--- src/rtl/ra_link_stack_pkg.sv ---
// Shared constants and types for the return-address link stack.
package ra_link_stack_pkg;

  localparam logic [4:0] REG_RA      = 5'd31;
  localparam logic [5:0] FUNCT_JR    = 6'b001000;
  localparam int         LINK_OFFSET = 4;
  localparam int         RAS_DEPTH   = 8;

  // Stack operation chosen for the current cycle (before flush override).
  typedef enum logic [1:0] {
    OP_NONE = 2'd0,
    OP_PUSH = 2'd1,
    OP_POP  = 2'd2,
    OP_SWAP = 2'd3
  } stack_op_e;

  // Decode helper for the R-type funct field of a JR.
  function automatic logic is_jr_funct(input logic [5:0] funct);
    return funct == FUNCT_JR;
  endfunction

endpackage

--- src/rtl/ra_link_stack_if.sv ---
// Bus between decode/control and the return-address link stack.
// Handshake: there is no backpressure. call_en, ret_en and flush are
// single-cycle strobes that the stack always accepts on the rising edge they
// are sampled; link_we, pred_valid and mispredict are single-cycle result
// strobes one cycle later, and link_data/pred_addr hold between strobes.
interface ra_link_stack_if #(
  parameter int AW    = 32,
  parameter int DEPTH = 8
);
  localparam int DW = $clog2(DEPTH) + 1;

  logic          flush;
  logic          call_en;
  logic [AW-1:0] call_pc;
  logic          ret_en;
  logic [AW-1:0] ret_target;
  logic          link_we;
  logic [4:0]    link_addr;
  logic [AW-1:0] link_data;
  logic          pred_valid;
  logic [AW-1:0] pred_addr;
  logic          mispredict;
  logic [DW-1:0] depth;
  logic          overflow;

  modport master (
    output flush, call_en, call_pc, ret_en, ret_target,
    input  link_we, link_addr, link_data, pred_valid, pred_addr,
           mispredict, depth, overflow
  );

  modport slave (
    input  flush, call_en, call_pc, ret_en, ret_target,
    output link_we, link_addr, link_data, pred_valid, pred_addr,
           mispredict, depth, overflow
  );

endinterface

--- src/rtl/ra_link_stack_mem.sv ---
// DEPTH x AW register array: one synchronous write port, one async read port.
module ra_link_stack_mem #(
  parameter int DEPTH = 8,
  parameter int AW    = 32
) (
  input  logic                     clk,
  input  logic                     we,
  input  logic [$clog2(DEPTH)-1:0] waddr,
  input  logic [AW-1:0]            wdata,
  input  logic [$clog2(DEPTH)-1:0] raddr,
  output logic [AW-1:0]            rdata
);

  logic [AW-1:0] mem [DEPTH];

  // Entry write; contents are not reset, validity is tracked by the count.
  always_ff @(posedge clk) begin
    if (we) mem[waddr] <= wdata;
  end

  assign rdata = mem[raddr];

endmodule

--- src/rtl/ra_link_stack.sv ---
// Return-address link stack: $ra link write generation, circular RAS push/pop,
// and registered JR target prediction with mispredict detection.
module ra_link_stack
  import ra_link_stack_pkg::*;
#(
  parameter int DEPTH = RAS_DEPTH,
  parameter int AW    = 32
) (
  input logic           clk,
  input logic           reset,
  ra_link_stack_if.slave bus
);

  localparam int PW = $clog2(DEPTH);
  localparam int CW = PW + 1;

  logic [PW-1:0] tos;
  logic [CW-1:0] count;
  logic [AW-1:0] link;
  logic [AW-1:0] top_val;
  logic          full;
  logic          pop_ok;
  stack_op_e     op;
  logic          mem_we;
  logic [PW-1:0] waddr;

  logic          link_we_q;
  logic [AW-1:0] link_data_q;
  logic          pred_valid_q;
  logic [AW-1:0] pred_addr_q;
  logic          mispredict_q;
  logic          overflow_q;

  assign link   = bus.call_pc + AW'(LINK_OFFSET);
  assign full   = (count == CW'(DEPTH));
  assign pop_ok = bus.ret_en && (count != '0);

  // Classify the cycle; a return on an empty stack is ignored.
  always_comb begin
    op = OP_NONE;
    if (bus.call_en && pop_ok) op = OP_SWAP;
    else if (bus.call_en)      op = OP_PUSH;
    else if (pop_ok)           op = OP_POP;
  end

  // Memory write: a push lands above the top, a swap replaces the top.
  always_comb begin
    mem_we = 1'b0;
    waddr  = tos;
    if (!reset && !bus.flush) begin
      case (op)
        OP_PUSH: begin
          mem_we = 1'b1;
          waddr  = tos + PW'(1);
        end
        OP_SWAP: begin
          mem_we = 1'b1;
          waddr  = tos;
        end
        default: ;
      endcase
    end
  end

  ra_link_stack_mem #(.DEPTH(DEPTH), .AW(AW)) u_mem (
    .clk   (clk),
    .we    (mem_we),
    .waddr (waddr),
    .wdata (link),
    .raddr (tos),
    .rdata (top_val)
  );

  // Top pointer and live count; a push on a full stack wraps over the oldest.
  always_ff @(posedge clk) begin
    if (reset || bus.flush) begin
      tos   <= '0;
      count <= '0;
    end else begin
      case (op)
        OP_PUSH: begin
          tos <= tos + PW'(1);
          if (!full) count <= count + CW'(1);
        end
        OP_POP: begin
          tos   <= tos - PW'(1);
          count <= count - CW'(1);
        end
        default: ;
      endcase
    end
  end

  // Sticky overflow; survives flush, cleared only by reset.
  always_ff @(posedge clk) begin
    if (reset) overflow_q <= 1'b0;
    else if (!bus.flush && op == OP_PUSH && full) overflow_q <= 1'b1;
  end

  // Registered link write and prediction outputs.
  always_ff @(posedge clk) begin
    if (reset) begin
      link_we_q    <= 1'b0;
      link_data_q  <= '0;
      pred_valid_q <= 1'b0;
      pred_addr_q  <= '0;
      mispredict_q <= 1'b0;
    end else begin
      link_we_q    <= bus.call_en;
      if (bus.call_en) link_data_q <= link;
      pred_valid_q <= pop_ok;
      mispredict_q <= pop_ok && (top_val != bus.ret_target);
      if (pop_ok) pred_addr_q <= top_val;
    end
  end

  assign bus.link_we    = link_we_q;
  assign bus.link_addr  = REG_RA;
  assign bus.link_data  = link_data_q;
  assign bus.pred_valid = pred_valid_q;
  assign bus.pred_addr  = pred_addr_q;
  assign bus.mispredict = mispredict_q;
  assign bus.depth      = count;
  assign bus.overflow   = overflow_q;

endmodule

--- src/flat_wrapper.sv ---
// flat-port wrapper written by rule: the top's interface ports become plain ports
module ra_link_stack_flat import ra_link_stack_pkg::*;
#(
  parameter int DEPTH = RAS_DEPTH,
  parameter int AW    = 32
)
  (clk, reset, bus_flush, bus_call_en, bus_call_pc, bus_ret_en, bus_ret_target, bus_link_we, bus_link_addr, bus_link_data, bus_pred_valid, bus_pred_addr, bus_mispredict, bus_depth, bus_overflow);
  ra_link_stack_if #(.AW(AW), .DEPTH(DEPTH)) bus_i ();
  input logic clk;
  input logic reset;
  input wire logic [$bits(bus_i.flush)-1:0] bus_flush;
  input wire logic [$bits(bus_i.call_en)-1:0] bus_call_en;
  input wire logic [$bits(bus_i.call_pc)-1:0] bus_call_pc;
  input wire logic [$bits(bus_i.ret_en)-1:0] bus_ret_en;
  input wire logic [$bits(bus_i.ret_target)-1:0] bus_ret_target;
  output wire logic [$bits(bus_i.link_we)-1:0] bus_link_we;
  output wire logic [$bits(bus_i.link_addr)-1:0] bus_link_addr;
  output wire logic [$bits(bus_i.link_data)-1:0] bus_link_data;
  output wire logic [$bits(bus_i.pred_valid)-1:0] bus_pred_valid;
  output wire logic [$bits(bus_i.pred_addr)-1:0] bus_pred_addr;
  output wire logic [$bits(bus_i.mispredict)-1:0] bus_mispredict;
  output wire logic [$bits(bus_i.depth)-1:0] bus_depth;
  output wire logic [$bits(bus_i.overflow)-1:0] bus_overflow;
  assign bus_i.flush = bus_flush;
  assign bus_i.call_en = bus_call_en;
  assign bus_i.call_pc = bus_call_pc;
  assign bus_i.ret_en = bus_ret_en;
  assign bus_i.ret_target = bus_ret_target;
  assign bus_link_we = bus_i.link_we;
  assign bus_link_addr = bus_i.link_addr;
  assign bus_link_data = bus_i.link_data;
  assign bus_pred_valid = bus_i.pred_valid;
  assign bus_pred_addr = bus_i.pred_addr;
  assign bus_mispredict = bus_i.mispredict;
  assign bus_depth = bus_i.depth;
  assign bus_overflow = bus_i.overflow;
  ra_link_stack #(.DEPTH(DEPTH), .AW(AW)) u_core (.clk(clk), .reset(reset), .bus(bus_i));
endmodule
--- config.mk ---
export PLATFORM = ihp-sg13g2
export DESIGN_NAME = ra_link_stack_flat
export DESIGN_NICKNAME = d
export VERILOG_FILES = /design/src/rtl/ra_link_stack_pkg.sv /design/src/rtl/ra_link_stack_if.sv /design/src/rtl/ra_link_stack_mem.sv /design/src/rtl/ra_link_stack.sv /design/src/flat_wrapper.sv
export SDC_FILE = /design/constraint.sdc
export NUM_CORES = 1
export LEC_CHECK = 0
export BUFFER_PORTS_ARGS = -buffer_cell sg13g2_buf_2
export CORE_MARGIN = 35
export CORE_UTILIZATION = 45
export DETAILED_ROUTE_END_ITERATION = 7
export PLACE_DENSITY_LB_ADDON = 0.15
export SYNTH_ARGS = -nofsm -noshare
export SYNTH_HDL_FRONTEND = slang
export SYNTH_SLANG_ARGS = --single-unit
export TNS_END_PERCENT = 10
--- constraint.sdc ---
create_clock -name clk -period 2.95 [get_ports clk]
set_clock_uncertainty 0.1 [all_clocks]
set_input_delay 0.59 -clock clk [delete_from_list [all_inputs] [get_ports clk]]
set_output_delay 0.59 -clock clk [all_outputs]
set_load 0.005 [all_outputs]
==> results of run 1 <==
==> synth_stat cells (all sizes together) (2+ instances only) <==
cell type / instances / area (um^2)
dfrbpq: 334 / 16400
nor2: 277 / 2010
a21oi: 232 / 2100
buf: 151 / 1250
nand2: 112 / 813
o21ai: 103 / 934
mux2: 52 / 943
xnor2: 47 / 682
mux4: 45 / 1710
nand2b: 31 / 281
nor3: 24 / 225
xor2: 20 / 290
a221oi: 17 / 247
nand4: 14 / 152
nor2b: 14 / 127
and2: 12 / 109
inv: 12 / 65.3
nand3: 10 / 90.7
nor4: 6 / 76.2
and3: 5 / 63.5
and4: 5 / 72.6
or2: 3 / 27.2
a21o: 2 / 25.4
==> area by class of cell <==
cell class / count / area [um^2]
Tie cell: 339 / 2460
Clock buffer: 57 / 2390
Fill cell: 3407 / 27800
Inverter: 12 / 65.3
Timing Repair Buffer: 341 / 2890
Clock inverter: 1 / 7.26
Sequential cell: 334 / 16400
Multi-Input combinational cell: 1033 / 11000
==> sequential cells by signal, indices dropped and copies added (netlist names), named ones only <==
name,flops
u_core.bus.link_data,32
u_core.bus.pred_valid,1
u_core.bus.overflow,1
u_core.tos,3
u_core.bus.pred_addr,32
u_core.bus.mispredict,1
u_core.bus.link_we,1
u_core.bus.depth,4
u_core.u_mem.mem,256
==> worst max-delay path, delay by kind of cell <==
family,cells,cell delay [ns]
buf+inv,4,0.78
simple gates,3,0.73
xor+xnor,1,0.26
compound gates,1,0.11
==> metrics by stage <==
stage                     power [mW]  utilization, %  area (um^2)  setup WS (ns)  std cells
after CTS                       12.0            55.9        35200          0.503       2117
after floorplan                 7.72               -        31200          0.861       1869
after global placement          8.10            52.1        32800          0.175       2059
after detailed placement        8.13            52.1        32800          0.165       2059
final                           12.0            55.9        35200          0.541       2117
after global routing            12.4            55.9        35200          0.350       2117
==> routing by layer <==
metal   GRT usage [%]  share of wire [%]
Metal2           16.9                 48
Metal3           14.2                 51
Metal4         0.0245                1.1
Metal5              0                  0
==> worst max-delay path by stage <==
stage | from | to | depth (start not counted)
2_1_floorplan | bus_call_pc[2] | u_core.u_mem.mem[7][31] | 11
3_3_place_gp | bus_call_pc[2] | u_core.u_mem.mem[7][15] | 9
3_5_place_dp | bus_call_pc[2] | u_core.u_mem.mem[0][15] | 9
4_1_cts | bus_call_pc[2] | u_core.u_mem.mem[3][15] | 9
5_1_grt | bus_call_pc[2] | u_core.u_mem.mem[3][15] | 9
6_report | bus_call_pc[2] | u_core.u_mem.mem[3][15] | 9
==> report_power, final <==
group / switching, mW / internal (mW)
combinational: 0.606 / 0.526
sequential: 0.167 / 6.77
clock: 1.35 / 2.58
==> cell families after synthesis <==
logic type,synth area share [%]
simple gates,14.1
compound gates,11.6
buf+inv,4.60
other cells,0.0253
xor+xnor,3.39
mux,9.26
flops,57.0
==> impl_metrics.yaml, run 1 <==
global_routing:
  grt_max_degree: 9
  grt_usage_pct: 7.75
  antenna_found_initial: 0
  grt_overflow: 0
  grt_first_pass_wirelength_um: 92600
  grt_pass1_vias: 12600
timing:
  slew_viol_final: 0
  fmax_mhz: 415
  post-route-period-util_pct: 81.7
  rsz0062_at_grt: "false"
  worstMarginPinSlew_ns: 0.565
  drv_fanout: 0
  finalHoldViolCount: 0
  finalWorstPathRequiredPeriod_ns: 2.41
  slew_headroom_pct: 77.5
  hold-worst-slack_ns: 0.180
  finalSetupTns_ns: 0
  finalSetupViolCount: 0
placed_design:
  dp_hpwl_um: 49900
  finalWeightedCongestion: 0.539
  port_buffers: 140
clocking:
  clock-sinks: 334
  cts.clk_slew.worst_paths_ns: 0.03
  h-tree-depth: 3
  insertion_delay_ns: 0.33
  cts-root-buf: "buf_8"
  numCtsBuffers: 51
  cts_tree: "built"
  cts-resized-gates: 0
  cts_buffer_depth: 3
  hold_buffers: 0
  cts_setup_buffers: 0
yosys:
  synth_area_mm2: 0.0287
  synth_cell_types: 31
  synth_seq_area_share_pct: 57.0
  avgSynthCellArea_um2: 18.7
  synth_warnings: 1
  ys_ff_latch: 334
  ys.flop_type: "dfrbpq_1"
  netlist_instances: 1531
worst_setup_path:
  r2r_slack_ns: 0.66
  cp.required_ns: 3.03
  slowest_stage: "nor4_1"
  cpPeakStageDelay_ns: 0.40
  crit_path_max_fanout: 8
  startpoint_type: "input port"
  critPathArrivalTime_ns: 2.49
  reg2regPathDepth: 9
  crit_type: "in2reg"
  crit_top_cell: "buf_1"
  end_kind: "flip-flop"
  timing.rr.end: "u_core.bus.mispredict"
  crit_chain: "buf_2, and4_1, nand4_1, buf_1, buf_1, nor4_1, xnor2_1, buf_1, a21oi_1"
floorplanning:
  ios: 146
  core_mm2: 0.0630
  start_util_pct: 45.6
  dieArea_mm2: 0.104
  num_tap_cells: 0
  row_count: 66
  die_x_um: 323
  die_y_um: 323
min_path:
  hold_path.class: "reg2reg"
  min_to: "u_core.u_mem.mem[6][6]"
  hold_start: "u_core.u_mem.mem[6][6]"
  holdPathStages: 2
route:
  routed-wl-metal4_um: 707
  metal2_length_um: 30200
  route.detailed.drc: 0
  vias: 12000
  wl_per_cell_um: 29.5
  drt_iter0_drc: 509
  route.metal3.wl_um: 31500
  ant_nets: 0
  routed_via_density: 5.66
  drt_wl_total_um: 62400
  firstDrtPassIters: 4
layout:
  n_antenna_cell: 0
  layout.nets: 2181
  most-common-layout-cells: "339 x tiehi, 334 x dfrbpq_1, 277 x nor2_1"
  area_delta_synth_final_pct: 22.6
  final_common_cell: "tiehi"
  drive_gt1_share_pct: 10.6
power:
  pwr_density_cell_mw_per_mm2: 341
  power.leakage_nw: 1930
  ir_drop_v: 0.00513
run_status:
  status: "finished clean"
job:
  drv_cap: 0
Note: power is estimated with default switching activity, not from simulation.
==> run 2, diff against run 1 <==
Settings changed: ABC_AREA set to 1.
Clock period 2.95 ns to 2.2 ns, I/O delays scaled along.
==> run 2 against run 1 <==
Net effect:
- combinational power grew 79%
- sequential share of layout area is 3.2 points lower
- via count is 20% higher
- design area is 7.3% higher
==> impl_metrics.yaml, run 2 <==
run_status:
  status: "finished clean"
worst_setup_path:
  crit_chain: "buf_2, inv_2, nor3_2, nand4_1, nor3_2, nand4_1, buf_2, nor3_2, nand4_1, buf_4, nor3_2, buf_8, nand3_1, xnor2_1, buf_8, nand2_2, o21ai_1"
  startpoint_type: "input port"
  crit_type: "in2reg"
  cp.required_ns: 2.28
  crit_buf_inv: 6
  end_kind: "flip-flop"
  crit_top_cell: "nor3_2"
  critPathArrivalTime_ns: 2.25
  cpPeakStageDelay_ns: 0.17
  slowest_stage: "xnor2_1"
  crit_path_max_fanout: 8
  cpLargestDelayFamily: "simple AND/OR/NAND/NOR gates"
route:
  routed_via_density: 5.60
  drt_iter0_drc: 787
  route.detailed.drc: 0
  firstDrtPassIters: 5
  vias: 14400
  wl_per_cell_um: 26.4
  ant_nets: 0
  drt_wl_total_um: 67600
clocking:
  cts_tree: "built"
  cts.clk_slew.worst_paths_ns: 0.03
  h-tree-depth: 3
  numCtsBuffers: 51
  hold_buffers: 0
  cts_buffer_depth: 3
  cts-root-buf: "buf_8"
  insertion_delay_ns: 0.33
  clock-sinks: 334
yosys:
  ys_ff_latch: 334
  synth_area_leader_cell: "dfrbpq_1"
  synth_area_leaders: "dfrbpq_1 56%, o21ai_1 11%, a21oi_1 9.0%"
  ys.flop_type: "dfrbpq_1"
  synth-xor-area-share_pct: 1.95
  synth_top_area_share_pct: 56.3
  avgSynthCellArea_um2: 15.7
  synth_area_mm2: 0.0291
  synthMuxAreaShare_pct: 0
  netlist_instances: 1854
  synth_warnings: 1
  synth_comb_area_leader: "compound AO/OA/AOI/OAI gates"
  synth_seq_area_share_pct: 56.3
  synth-simple-area-share_pct: 14.9
  synth-compound-area-share_pct: 20.4
  post-synth-top-count-cell: "o21ai_1"
  synth_commonest_cells: "343 x o21ai_1, 334 x dfrbpq_1, 287 x a21oi_1, 202 x nand2_1, 159 x nor2_1"
  synth_cell_types: 28
placed_design:
  dp_hpwl_um: 53300
  port_buffers: 140
  finalWeightedCongestion: 0.512
  placed_cells_incl_taps: 2501
  pre_cts_ws_ns: -0.276
  place_area_mm2: 0.0351
floorplanning:
  dieArea_mm2: 0.105
  row_count: 66
  die_y_um: 324
  num_tap_cells: 0
  start_util_pct: 45.9
  die_x_um: 324
  ios: 146
  core_mm2: 0.0633
timing:
  worstMarginPinSlew_ns: 0.294
  drv_fanout: 0
  post-route-period-util_pct: 98.6
  finalSetupTns_ns: 0
  finalSetupViolCount: 0
  worst_slack_ns: 0.0297
  hold-worst-slack_ns: 0.154
  slew_headroom_pct: 88.3
  finalWorstPathRequiredPeriod_ns: 2.17
  finalHoldViolCount: 0
  slew_viol_final: 0
  rsz0062_at_grt: "true"
  fmax_mhz: 461
layout:
  n_antenna_cell: 0
  final_common_cell: "o21ai_1"
  fillCellCount: 3324
  final_util_pct: 59.6
  most-common-layout-cells: "343 x o21ai_1, 339 x tiehi, 334 x dfrbpq_1"
  largest-register: "u_core.u_mem.mem"
  drive_gt1_share_pct: 14.9
  final_area_mm2: 0.0378
  layout.nets: 2626
  finalNonFillerCells: 2562
  largest_reg_flops: 256
  area_delta_synth_final_pct: 29.8
global_routing:
  grt_usage_pct: 8.15
  grt_max_degree: 9
  grt_pass1_vias: 14200
  antenna_found_initial: 0
  grt_overflow: 0
  grt_first_pass_wirelength_um: 101000
min_path:
  hold_path.class: "in2reg"
power:
  power.total_mw: 17.0
  power.leakage_nw: 1840
  ir_drop_v: 0.00948
  pwr_density_cell_mw_per_mm2: 449
job:
  drv_cap: 0
==> run 2: power by group <==
part           switching [mW]  total, mW  internal (mW)
Sequential              0.289       9.67           9.38
Combinational            1.15       2.02          0.867
Clock                    1.81       5.26           3.45
==> run 2: kinds of logic after synthesis <==
family / Yosys count
buf+inv: 293
xor+xnor: 39
simple gates: 542
compound gates: 645
other cells: 1
flops: 334
==> run 2: final timing paths <==
kind                                         startpoint                 endpoint  slack, ns  cells after the start
worst max-delay path                     bus_call_pc[4]  u_core.u_mem.mem[0][31]       0.03                     17
worst max register to register                flip-flop    u_core.bus.mispredict       0.11                     15
worst min-delay path                              reset       u_core.bus.link_we       0.15                      2
worst min register to register  u_core.u_mem.mem[2][13]  u_core.u_mem.mem[2][13]       0.19                      2
==> run 2: routing by layer <==
layer / track usage (%) / routed length, um / up-vias / part of all wire [%]
Metal5: 0 / 1 / - / 0.0015
Metal4: 0.209 / 2480 / 2 / 3.7
Metal2: 20.3 / 36200 / 6493 / 54
Metal3: 12.8 / 28900 / 338 / 43
Metal1: - / - / 7517 / -
==> run 2: final cells by class <==
| class | count | area, um^2 | area share [%] |
|---|---|---|---|
| multi-input cells | 1226 | 11000 | 29.0 |
| clock inverters | 1 | 7.26 | 0.0192 |
| clock buffers | 57 | 2390 | 6.33 |
| repair buffers | 464 | 4810 | 12.7 |
| inverters | 141 | 780 | 2.07 |
| flip-flops and latches | 334 | 16400 | 43.3 |
| tie cells | 339 | 2460 | 6.51 |
==> run 2: repair_timing <==
action,CTS,global route
endpoints found under the hold margin,0,0
setup endpoints to repair,9,196
setup buffers,0,3
resized for setup,1,52
pin swaps,0,3
==> run 2: worst register-to-register path, stage delays in order, from the launching register on <==
cell      delay [ns]
dfrbpq_1        0.19
inv_1           0.08
buf_2           0.11
buf_4           0.12
buf_2           0.12
buf_1           0.11
a21oi_1         0.07
o21ai_1         0.05
o21ai_1         0.08
a21oi_2         0.14
xnor2_1         0.11
nor4_1          0.22
nand4_1         0.18
nor4_2          0.15
buf_2           0.12
nor2b_1         0.03
==> run 3, diff against run 2 <==
Settings changed: CORE_UTILIZATION 45 to 53.
==> run 3 against run 2 <==
Net effect:
- via count rose by 0.78%
- register-to-register slack better by 0.02 ns
- global-route usage rose by 0.96 points
- flip-flop and latch count stayed put
- clock power is essentially flat
- sequential share of layout area up 0.47 points
- power decreased by 0.35%
- non-clock buffer count shrank 1
- critical path depth is the same
- combinational power down 3%
- sequential power hardly changed
- utilization increased by 9.7 points
==> impl_metrics.yaml, run 3 (synthesis results as in run 2) <==
layout:
  area_delta_synth_final_pct: 28.4
  final_common_cell: "o21ai_1"
  fillCellCount: 2581
  n_antenna_cell: 0
  regArea_mm2: 0.0164
  finalNonFillerCells: 2561
  most-common-layout-cells: "343 x o21ai_1, 339 x tiehi, 334 x dfrbpq_1"
  largest_reg_flops: 256
  final_util_pct: 69.3
  layout.nets: 2625
  multi_input_area_mm2: 0.0109
  largest-register: "u_core.u_mem.mem"
  drive_gt1_share_pct: 13.9
global_routing:
  antenna_found_initial: 0
  grt_overflow: 0
  grt_usage_pct: 9.11
  grt_first_pass_wirelength_um: 100000
  grt_pass1_vias: 14300
  grt_max_degree: 9
timing:
  worstMarginPinSlew_ns: 0.261
  fmax_mhz: 481
  slew_headroom_pct: 89.6
  drv_fanout: 0
  post-route-period-util_pct: 94.5
  rsz0062_at_grt: "true"
  finalWorstPathRequiredPeriod_ns: 2.08
  hold-worst-slack_ns: 0.165
  finalSetupViolCount: 0
  finalSetupTns_ns: 0
  finalHoldViolCount: 0
  slew_viol_final: 0
placed_design:
  dp_hpwl_um: 52200
  finalWeightedCongestion: 0.520
  placed_cells_incl_taps: 2499
  port_buffers: 140
worst_setup_path:
  end_kind: "flip-flop"
  crit_type: "in2reg"
  crit_path_max_fanout: 8
  cp.required_ns: 2.29
  critPathArrivalTime_ns: 2.17
  startpoint_type: "input port"
min_path:
  hold_path.class: "in2reg"
run_status:
  status: "finished clean"
clocking:
  h-tree-depth: 3
  clock-sinks: 334
  cts.clk_slew.worst_paths_ns: 0.03
  cts_buffer_depth: 3
  cts_tree: "built"
  insertion_delay_ns: 0.33
  cts-root-buf: "buf_8"
  numCtsBuffers: 51
  hold_buffers: 0
route:
  firstDrtPassIters: 5
  routed_via_density: 5.65
  wl_per_cell_um: 26.0
  route.detailed.drc: 0
  ant_nets: 0
  vias: 14500
  drt_wl_total_um: 66500
  drt_iter0_drc: 828
floorplanning:
  start_util_pct: 54.0
  dieArea_mm2: 0.0926
  die_x_um: 304
  core_mm2: 0.0539
  die_y_um: 304
  row_count: 61
  ios: 146
  num_tap_cells: 0
power:
  ir_drop_v: 0.00738
  power.leakage_nw: 1270
  pwr_density_cell_mw_per_mm2: 452
job:
  drv_cap: 0
-- run 3: cell types whose count changed in the layout (fill, tap and decap cells not counted), moves of 2 or more --
cell     change
a21oi_1     +10
buf_1       +19
buf_4        -3
inv_1        -2
a21oi_2     -10
buf_2        +4
buf_8       -21
inv_2        +2
-- run 3: routing by layer --
| layer | global-route usage, % | wire (um) | vias to the layer above |
|---|---|---|---|
| Metal4 | 0.330 | 3080 | 3 |
| Metal2 | 23.5 | 36200 | 6551 |
| Metal1 | - | - | 7496 |
| Metal3 | 13.6 | 27200 | 412 |
| Metal5 | 0 | 10 | - |
-- run 3: final cells by class --
| class | instances | share of cell area, % |
|---|---|---|
| flip-flops and latches | 334 | 43.8 |
| multi-input cells | 1226 | 29.2 |
| repair buffers | 463 | 11.9 |
| tie cells | 339 | 6.58 |
| clock buffers | 57 | 6.40 |
| inverters | 141 | 2.10 |
| clock inverters | 1 | 0.0194 |
-- run 3: repair_timing --
action | in CTS | in global routing
gates resized for setup | 9 | 37
cloned | 0 | 0
pin swaps | 0 | 6
endpoints found under the setup margin | 118 | 231
setup buffers | 0 | 4
-- run 3: where the power goes --
group          switching (mW)  total (mW)  internal, mW
Combinational            1.14        1.96         0.824
Clock                    1.80        5.25          3.45
Sequential              0.298        9.68          9.38
Total                    3.23        16.9          13.7
-- run 3: worst paths after layout --
check	from	endpoint	slack, ns	cells after the start
setup / recovery	bus_call_pc[3]	u_core.u_mem.mem[0][30]	0.12	17
hold reg to reg	u_core.u_mem.mem[6][15]	u_core.u_mem.mem[6][15]	0.18	2
setup reg to reg	u_core.bus.depth[2]	u_core.u_mem.mem[0][23]	0.13	15
hold / removal	reset	u_core.bus.link_we	0.17	2
-- run 3: critical path: stages --
cell      delay (ns)
buf_16          0.05
nand2_2         0.06
nor3_2          0.08
nand4_1         0.15
nor3_2          0.13
nand4_1         0.11
buf_2           0.11
nor3_2          0.09
nand4_1         0.13
buf_4           0.13
nor3_2          0.13
nand3_1         0.18
buf_1           0.10
nand2b_1        0.09
nand2_2         0.05
buf_8           0.08
a21oi_1         0.07
-- run 3: per-stage QoR --
step | power (mW) | setup WS (ns) | area, um^2
final | 16.9 | 0.122 | 37400
after global routing | 17.4 | -0.0300 | 37400
after CTS | 16.9 | 0.00165 | 37200
after detailed placement | 11.6 | -0.269 | 34700
after global placement | 11.6 | -0.176 | 34700
after floorplan | 10.8 | -0.252 | 31600
